File: src/rtl/bcd_scan_driver.sv
// Time-multiplexed 4-digit BCD scanner: guard cycle per digit, leading-zero blanking, frame-aligned display update.
// Outputs decode registered state only (no input-to-output path); no backpressure, a load is always accepted.
module bcd_scan_driver #(
  parameter int DWELL    = 1000,
  parameter int BLANK_LZ = 1
) (
  input  logic        clk,
  input  logic        rst_n,
  input  logic        load,
  input  logic [15:0] digits_in,
  output logic [3:0]  bcd_out,
  output logic [3:0]  digit_en_n,
  output logic        frame_done
);

  localparam int            CW       = (DWELL > 1) ? $clog2(DWELL) : 1;
  localparam logic [CW-1:0] CNT_LAST = CW'(DWELL - 1);

  logic [CW-1:0] cnt;
  logic [1:0]    idx;
  logic [15:0]   disp;
  logic [15:0]   shd;
  logic          pend;

  logic          cnt_last;
  logic [3:0]    nib;
  logic [3:0]    lz;
  logic          blank;

  assign cnt_last   = (cnt == CNT_LAST);
  assign frame_done = cnt_last && (idx == 2'd3);

  always_ff @(posedge clk or negedge rst_n) begin
    if (!rst_n) begin
      cnt  <= '0;
      idx  <= 2'd0;
      disp <= 16'h0000;
      shd  <= 16'h0000;
      pend <= 1'b0;
    end else begin
      if (cnt_last) begin
        cnt <= '0;
        idx <= idx + 2'd1;
      end else begin
        cnt <= cnt + CW'(1);
      end

      // disp only ever changes on the frame boundary, so one frame never mixes two values
      if (frame_done) begin
        if (load) begin
          disp <= digits_in;
          shd  <= digits_in;
          pend <= 1'b0;
        end else if (pend) begin
          disp <= shd;
          pend <= 1'b0;
        end
      end else if (load) begin
        shd  <= digits_in;
        pend <= 1'b1;
      end
    end
  end

  always_comb begin
    nib        = disp[{idx, 2'b00} +: 4];
    lz         = 4'b0000;
    lz[3]      = (disp[15:12] == 4'd0);
    lz[2]      = lz[3] && (disp[11:8] == 4'd0);
    lz[1]      = lz[2] && (disp[7:4] == 4'd0);
    blank      = (BLANK_LZ != 0) && lz[idx];
    bcd_out    = 4'hF;
    digit_en_n = 4'b1111;
    // cnt==0 keeps every digit dark while the segment lines settle to the next digit
    if (cnt != '0) begin
      digit_en_n = ~(4'b0001 << idx);
      if ((nib <= 4'd9) && !blank)
        bcd_out = nib;
    end
  end

endmodule
File: config.mk
export PLATFORM = ihp-sg13g2
export DESIGN_NAME = bcd_scan_driver
export DESIGN_NICKNAME = d
export VERILOG_FILES = /design/src/rtl/bcd_scan_driver.sv
export SDC_FILE = /design/constraint.sdc
export NUM_CORES = 1
export LEC_CHECK = 0
export BUFFER_PORTS_ARGS = -buffer_cell sg13g2_buf_2
export CAP_MARGIN = 30
export CELL_PAD_IN_SITES_DETAIL_PLACEMENT = 0
export CELL_PAD_IN_SITES_GLOBAL_PLACEMENT = 1
export CORE_ASPECT_RATIO = 1.2
export CORE_UTILIZATION = 40
export DETAILED_ROUTE_END_ITERATION = 16
export PLACE_DENSITY_LB_ADDON = 0.15
export SYNTH_ARGS = -nofsm -noshare
export SYNTH_HDL_FRONTEND = slang
export SYNTH_SLANG_ARGS = --single-unit
File: constraint.sdc
create_clock -name clk -period 1.6 [get_ports clk]
set_clock_uncertainty 0.15 [all_clocks]
set_input_delay 0.16 -clock clk [delete_from_list [all_inputs] [get_ports clk]]
set_output_delay 0.16 -clock clk [all_outputs]
set_load 0.01 [all_outputs]
==> impl_metrics.yaml, run 1 <==
power:
  switchingPower_w: 0.000281
  intPower_w: 0.00181
  power_frac_seq_pct: 73.8
  pwr_density_cell_nw_per_um2: 477
  pwr-share-clk_pct: 21.4
  p_sw_share_pct: 13.4
  ir_drop_mv: 3.94
  p_leak_nw: 309
  p_comb_share_pct: 4.7
route:
  wirelength_metal2_microns: 3530
  drt_iter0_markers: 38
  metal4_length_microns: 49
  routed_wl_microns: 5870
  dr_wl_metal3_microns: 2290
  firstDrtPassIters: 4
  drc: 0
  wl_per_cell_microns: 27.2
  vias: 1306
  route.antenna.remaining_nets: 0
  vias_per_cell: 6.05
layout:
  nFillCells: 490
  drive_gt1_share_pct: 22.2
  final_core_util_pct: 49.4
  fin_area_sq_um: 4380
  n_antenna_cell: 0
  area_growth_syn_to_layout_pct: 19.9
  nets: 234
clocking:
  numCtsBuffers: 9
  clock_latency_ns: 0.23
  root_buffer: "buf_4"
  cts_max_level: 3
  path_clk_slew_ns: 0.04
  cts_tree: "built"
  cts_buffer_depth: 2
  clock-sinks: 45
floorplan:
  start_util_pct: 41.2
  placementRows: 27
  die_h_microns: 140
  die_w_microns: 122
  core_area_sq_um: 8870
  pin_count: 28
  design.die.area_sq_um: 17100
  tap_cells: 0
place:
  dp_slack_ns: 0.213
  dpl.hpwl_microns: 4580
  place_congestion: 0.468
  place_area_sq_um: 3930
  io_buffers: 27
status:
  outcome: "finished clean"
sta:
  holdWs_ns: 0.0544
  fanout_violations: 0
  tightest_slew_ns: 0.259
  fin_tns_setup_ns: 0
  slew_violations: 0
  final-setup-viol-count: 0
  worst_slack_ns: 0.131
  hold_viol_final: 0
  rsz0062_at_grt: "false"
  fin_crit_sh_pct: 91.8
  relSlewSlack_pct: 89.7
  min_period_ns: 1.47
  fmax_mhz: 681
critical_path:
  critical_path_peak_fanout: 8
  critPathKind: "flop to output port"
  cp_data_required_time_ns: 1.29
  r2r_start: "cnt[0]"
  endpoint_kind: "output port"
  worstPathArrival_ns: 1.16
  crit_path_start: "idx[0]"
  cp-start-kind: "flop"
logic_synthesis:
  synth_fp_nets: 166
  syn_inst: 147
  ys.flop_type: "dfrbpq_1"
  synth_warnings: 1
  syn_area_sq_um: 3660
  avgSynthCellArea_sq_um: 24.9
  synth_seq_area_share_pct: 60.3
  synthDistinctLibCells: 25
  synth-seq-cells: 45
global_routing:
  grt.busiest_layer: "Metal2"
  first_global_vias: 1442
  grt_use_metal4_pct: 0
  grt_pass1_wl_microns: 9350
  grt.overflow.total: 0
  antenna_found_initial: 0
  grt_max_degree: 9
  grt_usage_pct: 5.08
  grt_use_metal3_pct: 7.24
  grt_use_metal2_pct: 13.7
worst_hold_path:
  hp-start: "load"
  min_path_type: "input port to flop"
flow_run:
  drv_cap: 0
## cells by family after synthesis
family                    after synthesis  synth area share, %
muxes                                  36                 20.3
DFF                                    45                 60.3
buffers and inverters                   8                 2.78
and+or+nand+nor                        41                 10.9
xor gates and xnor gates               10                 3.97
AOI/OAI and AO/OA                       7                 1.74
## sequential cells by signal (all words and copies together), names as in the netlist
| signal | flops |
|---|---|
| idx | 2 |
| disp | 16 |
| pend | 1 |
| shd | 16 |
| cnt | 10 |
## repair_timing
item | 4_1_cts | 5_1_grt
hold buffers | 17 | 0
setup buffers | 0 | 3
setup endpoints to repair | 0 | 4
resized for setup | 0 | 2
hold endpoints to repair | 19 | 0
## final timing paths
| path | end | slack [ns] | depth (start not counted) |
|---|---|---|---|
| min in group asynchronous | idx[1] | 0.37 | 2 |
| max in group asynchronous | cnt[9] | 0.49 | 4 |
| worst max-delay path | bcd_out[0] | 0.13 | 6 |
| worst max register to register | disp[8] | 0.21 | 5 |
| worst min register to register | cnt[2] | 0.17 | 1 |
| worst min-delay path | shd[14] | 0.05 | 2 |
## per-layer routing
metal | vias to the layer above | share of wire, %
Metal5 | - | 0
Metal4 | 0 | 0.83
Metal3 | 11 | 39
Metal2 | 591 | 60
Metal1 | 704 | -
## cell type report
type / instances / area (sq um) / area share (%)
Clock buffer: 9 / 131 / 2.98
Sequential cell: 45 / 2210 / 50.4
Multi-Input combinational cell: 94 / 1350 / 30.8
Clock inverter: 3 / 16.3 / 0.373
Inverter: 1 / 5.44 / 0.124
Timing Repair Buffer: 64 / 673 / 15.4
## synth_stat cells (all sizes together) (2+ instances only)
cell	n	share of area, %
xnor2	2	0.79
mux2	32	16
nand4	2	0.60
o21ai	3	0.74
xor2	8	3.2
nor4	6	2.1
and2	2	0.50
nand2	6	1.2
or2	4	0.99
nor2b	2	0.50
nand3b	3	1.0
buf	7	2.6
nand3	5	1.2
mux4	4	4.2
a21oi	4	0.99
nor2	5	0.99
nand2b	4	0.99
dfrbpq	45	60
## placed cells by master, fill, tap and decap left out, drive strengths merged
master	count
mux4	4
nand2	6
nand3b	3
or2	4
buf	56
xnor2	2
dlygate4sd3	17
o21ai	3
and3	1
nand2b	4
mux2	32
and2	2
dfrbpq	45
a21oi	4
nor4	6
nand3	5
xor2	8
and4	1
inv	4
nand4	2
nor2b	2
nor2	5
## power groups by stage
stage          clock network (W)  logic [W]  registers [W]
2_1_floorplan                  0  0.0000342        0.00156
3_3_place_gp                   0  0.0000739        0.00156
3_5_place_dp                   0  0.0000749        0.00156
4_1_cts                 0.000467   0.000101        0.00154
5_1_grt                 0.000503   0.000109        0.00155
6_report                0.000448  0.0000993        0.00155
## through the flow
step / total power [W] / instances
6_report: 0.00209 / 216
5_1_grt: 0.00216 / 216
2_1_floorplan: 0.00160 / 147
3_5_place_dp: 0.00164 / 184
3_3_place_gp: 0.00164 / 184
4_1_cts: 0.00211 / 213
## critical path: stages, from the launching register on
cell,delay (ns)
dfrbpq_2,0.25
buf_1,0.14
mux4_1,0.18
or2_1,0.12
a21oi_1,0.08
nand2b_1,0.07
buf_2,0.09
Note: power is estimated with default switching activity, not from simulation.
==> inputs of run 2 (changes only) <==
- ABC_AREA: not set -> 1
==> impl_metrics.yaml, run 2 <==
route:
  wl_per_cell_microns: 21.2
  route.antenna.remaining_nets: 0
  metal4_length_microns: 52
  firstDrtPassIters: 4
  drt_iter0_markers: 67
  vias_per_cell: 5.41
  vias: 1698
  dr_wl_metal3_microns: 2900
  wirelength_metal2_microns: 3680
  routed_wl_microns: 6650
  drc: 0
clocking:
  cts_max_level: 3
  clock-sinks: 45
  numCtsBuffers: 9
  path_clk_slew_ns: 0.05
  root_buffer: "buf_4"
  clock_latency_ns: 0.23
  cts_buffer_depth: 2
  hold_buffers: 0
  cts_tree: "built"
floorplan:
  die_h_microns: 143
  start_util_pct: 41.3
  design.die.area_sq_um: 18000
  tap_cells: 0
  placementRows: 28
  pin_count: 28
  core_area_sq_um: 9500
  die_w_microns: 125
sta:
  hold_viol_final: 0
  min_period_ns: 1.48
  fin_crit_sh_pct: 92.4
  fmax_mhz: 676
  relSlewSlack_pct: 84.7
  holdWs_ns: 0.0194
  tightest_slew_ns: 0.384
  slew_violations: 0
  final-setup-viol-count: 0
  fanout_violations: 0
logic_synthesis:
  synthTopCellsByArea: "dfrbpq_1 56%, nand2_1 12%, inv_1 6.8%"
  synth-seq-cells: 45
  netlist.area_leader.share_pct: 56.2
  synth_commonest_cells: "64 x nand2_1, 49 x inv_1, 45 x dfrbpq_1"
  ys.flop_type: "dfrbpq_1"
  synthDistinctLibCells: 22
  avgSynthCellArea_sq_um: 15.0
  yosysMostFrequentCell: "nand2_1"
  syn_inst: 262
  synth_seq_area_share_pct: 56.2
  synth_fp_nets: 281
  synth_warnings: 1
  syn_area_sq_um: 3920
  yosys.area.top_type: "dfrbpq_1"
layout:
  area_growth_syn_to_layout_pct: 11.2
  n_antenna_cell: 0
  final_common_cell: "nand2_1"
  nets: 332
  reg.largest.list: "disp (16), shd (16), cnt (10)"
  drive_gt1_share_pct: 14.0
  layout_common_cells: "64 x nand2_1, 52 x inv_1, 45 x dfrbpq_1"
  nFillCells: 607
  final_core_util_pct: 45.9
global_routing:
  grt_pass1_wl_microns: 10800
  grt.overflow.total: 0
  antenna_found_initial: 0
  grt_max_degree: 9
  grt_usage_pct: 5.51
  first_global_vias: 1881
status:
  outcome: "finished clean"
power:
  p_leak_nw: 333
  pwr_density_cell_nw_per_um2: 477
  ir_drop_mv: 4.81
place:
  place_congestion: 0.456
  dpl.hpwl_microns: 5230
  io_buffers: 27
critical_path:
  critPathBufInv: 2
  critPathKind: "flop to output port"
  crit_slowest_cell: "dfrbpq_1"
  cp-start-kind: "flop"
  worstPathArrival_ns: 1.17
  critical_path_peak_fanout: 7
  critical-path-top-delay-family: "simple AND/OR/NAND/NOR gates"
  cp_data_required_time_ns: 1.29
  path_cells: "inv_1 -> nor2_2 -> nand2_1 -> nand2_1 -> nor2_1 -> nand2_1 -> nand2_1 -> nand3_1 -> buf_2"
  slowest_delay_ns: 0.27
  endpoint_kind: "output port"
  crit_top_cell: "nand2_1"
worst_hold_path:
  min_path_type: "input port to asynchronous set/reset pin"
flow_run:
  drv_cap: 0
[run 2: per-stage QoR]
stage	worst slack [ns]	cells	total power, W	cell area (sq um)	setup TNS, ns
final	0.122	314	0.00208	4360	0
after global routing	-0.00719	314	0.00215	4360	-0.00719
after CTS	0.0570	314	0.00209	4350	0
after detailed placement	0.284	302	0.00164	4210	0
after global placement	0.282	302	0.00164	4210	0
after floorplan	0.475	262	0.00159	3920	0
[run 2: worst paths after layout]
kind / startpoint / endpoint / cells after the start / slack [ns]
hold reg to reg: cnt[0] / cnt[0] / 1 / 0.15
setup / recovery: idx[0] / bcd_out[2] / 9 / 0.12
max in group asynchronous: rst_n / cnt[3] / 3 / 0.77
setup reg to reg: cnt[0] / disp[7] / 8 / 0.26
hold / removal: rst_n / shd[0] / 1 / 0.02
min in group clk: digits_in[10] / shd[10] / 5 / 0.03
[run 2: where the power goes]
| part | internal [W] | switching (W) |
|---|---|---|
| clock network | 0.000213 | 0.000252 |
| registers | 0.00154 | 0.00000497 |
| logic | 0.0000274 | 0.0000485 |
[run 2: kinds of logic after synthesis]
kind of cell,Yosys count,synth area share [%]
AO/OA/AOI/OAI,37,8.56
XOR/XNOR,2,0.740
AND/OR/NAND/NOR,122,24.9
flip-flops,45,56.2
buffers and inverters,56,9.57
[run 2: what timing repair did]
| item | CTS | global route |
|---|---|---|
| endpoints found under the setup margin | 0 | 7 |
| setup buffers | 0 | 0 |
| resized for setup | 0 | 3 |
[run 2: worst register-to-register path, stage delays in order (launching register included)]
cell	delay, ns
dfrbpq_1	0.22
nand2_2	0.09
nor2_2	0.08
nand2_2	0.06
nor2b_2	0.10
nand3_1	0.08
buf_1	0.15
buf_1	0.17
o21ai_1	0.10
[run 2: metal layers]
layer	track usage, %	vias up	share of wire, %
Metal5	0	-	0.32
Metal4	0	2	0.78
Metal3	8.38	14	44
Metal2	14.5	730	55
Metal1	-	952	-
[run 2: layout make-up]
| cell class | count | area [sq um] | share of cell area [%] |
|---|---|---|---|
| sequential | 45 | 2200 | 50.5 |
| clock buffer | 9 | 131 | 2.99 |
| clock inverter | 3 | 16.3 | 0.374 |
| multi-input combinational | 161 | 1350 | 31.0 |
| inverter | 49 | 267 | 6.11 |
| timing repair buffer | 47 | 392 | 8.98 |
==> inputs of run 3 (changes only) <==
--- a/config.mk
+++ b/config.mk
@@ -13,2 +13,3 @@
 export CORE_ASPECT_RATIO = 1.2
+export CORE_MARGIN = 17
 export CORE_UTILIZATION = 40
==> constraint.sdc (replaced) <==
create_clock -name clk -period 1.6 [get_ports clk]
set_clock_uncertainty 0.15 [all_clocks]
set_input_delay 0.08 -clock clk [delete_from_list [all_inputs] [get_ports clk]]
set_output_delay 0.08 -clock clk [all_outputs]
set_load 0.01 [all_outputs]
==> impl_metrics.yaml, run 3 (synthesized netlist as in run 2, its figures left out) <==
layout:
  fin_cells: 330
  layout_common_cells: "64 x nand2_1, 52 x inv_1, 45 x dfrbpq_1"
  fin_area_sq_um: 4660
  final_common_cell: "nand2_1"
  final_core_util_pct: 49.1
  drive_gt1_share_pct: 14.8
  reg.largest.list: "disp (16), shd (16), cnt (10)"
  n_antenna_cell: 0
  nets: 348
  area_growth_syn_to_layout_pct: 18.8
global_routing:
  grt.overflow.total: 0
  grt_pass1_wl_microns: 11000
  grt_max_degree: 9
  grt_usage_pct: 5.71
  antenna_found_initial: 0
  first_global_vias: 1885
flow_run:
  drv_cap: 0
worst_hold_path:
  min_path_type: "input port to flop"
  hold-path-cell-count: 5
  hp-start: "load"
clocking:
  cts_buffer_depth: 2
  cts_tree: "built"
  path_clk_slew_ns: 0.05
  root_buffer: "buf_4"
  clock-sinks: 45
  clock_latency_ns: 0.23
  numCtsBuffers: 9
  cts_max_level: 3
  cts_setup_buffers: 0
place:
  dpl.hpwl_microns: 5190
  io_buffers: 27
  place_congestion: 0.455
  dp_cells: 299
  place_area_sq_um: 4190
floorplan:
  core_area_sq_um: 9500
  placementRows: 28
  design.die.area_sq_um: 17700
  pin_count: 28
  start_util_pct: 41.3
  die_w_microns: 124
  tap_cells: 0
  die_h_microns: 142
route:
  wl_per_cell_microns: 20.0
  vias_per_cell: 5.19
  drc: 0
  drt_iter0_markers: 76
  firstDrtPassIters: 4
  routed_wl_microns: 6610
  route.antenna.remaining_nets: 0
  vias: 1714
power:
  ir_drop_mv: 9.07
  p_leak_nw: 322
  pwr_density_cell_nw_per_um2: 451
  finalPower_w: 0.00210
sta:
  hold_viol_final: 0
  fmax_mhz: 713
  rsz0062_at_grt: "false"
  fin_crit_sh_pct: 87.7
  relSlewSlack_pct: 86.8
  min_period_ns: 1.40
  tightest_slew_ns: 0.332
  final-setup-viol-count: 0
  fanout_violations: 0
  fin_tns_setup_ns: 0
  slew_violations: 0
critical_path:
  cp_data_required_time_ns: 1.37
  path_cells: "inv_1 -> nor2_2 -> nand2_1 -> nand4_1 -> nand2_1 -> nand3_1 -> buf_2"
  critPathKind: "flop to output port"
  r2r_cells: 7
  critical_path_peak_fanout: 7
  slowest_delay_ns: 0.24
  crit_slowest_cell: "dfrbpq_1"
  crit_path_start: "idx[0]"
  crit_top_cell: "nand2_1"
  worstPathArrival_ns: 1.17
  cp-start-kind: "flop"
  r2r_start: "cnt[0]"
  endpoint_kind: "output port"
status:
  outcome: "finished clean"
-- run 3: cell types whose count changed in the layout (fill, tap and decap cells not counted) --
cell	change
dlygate4sd3_1	+19
buf_1	-8
buf_2	+5
-- run 3: final timing paths --
check,endpoint,slack (ns)
max,bcd_out[1],0.20
min,shd[2],0.002
max reg2reg,disp[9],0.29
min reg2reg,disp[0],0.14
max in group asynchronous,cnt[4],0.56
min in group asynchronous,shd[13],0.28
-- run 3: what timing repair did --
action                                  4_1_cts  5_1_grt
endpoints found under the setup margin        0        6
endpoints found under the hold margin        34        0
resized for setup                             0        4
hold buffers                                 19        0
-- run 3: per-stage QoR --
stage | setup slack [ns] | hold slack [ns]
final | 0.197 | 0.00211
after CTS | 0.104 | 0.00251
after detailed placement | 0.285 | 0.134
after global placement | 0.324 | 0.129
after global routing | 0.00989 | 0.0176
after floorplan | 0.475 | 0.0270
-- run 3: cell type report --
type,instances,area (sq um)
Clock buffer,9,131
Sequential cell,45,2200
Fill cell,587,4840
Multi-Input combinational cell,161,1350
Clock inverter,3,16.3
Inverter,49,267
Timing Repair Buffer,63,689
-- run 3: per-layer routing --
| layer | wire length, microns | share of wire (%) | GRT usage, % | vias to the layer above |
|---|---|---|---|---|
| Metal5 | 0 | 0 | 0 | - |
| Metal1 | - | - | - | 978 |
| Metal4 | 65 | 0.98 | 0 | 0 |
| Metal3 | 2860 | 43 | 8.85 | 8 |
| Metal2 | 3680 | 56 | 14.9 | 728 |
-- run 3: power by group --
part	internal, W	switching [W]	total, W
clock	0.000212	0.000247	0.000459
combinational	0.0000518	0.0000503	0.000102
sequential	0.00154	0.00000523	0.00154
total	0.00180	0.000302	0.00210
-- run 3: critical path, delay by kind of cell (launching register included) --
family | cells | cell delay [ns]
buf+inv | 2 | 0.19
flops | 1 | 0.24
simple gates | 5 | 0.51
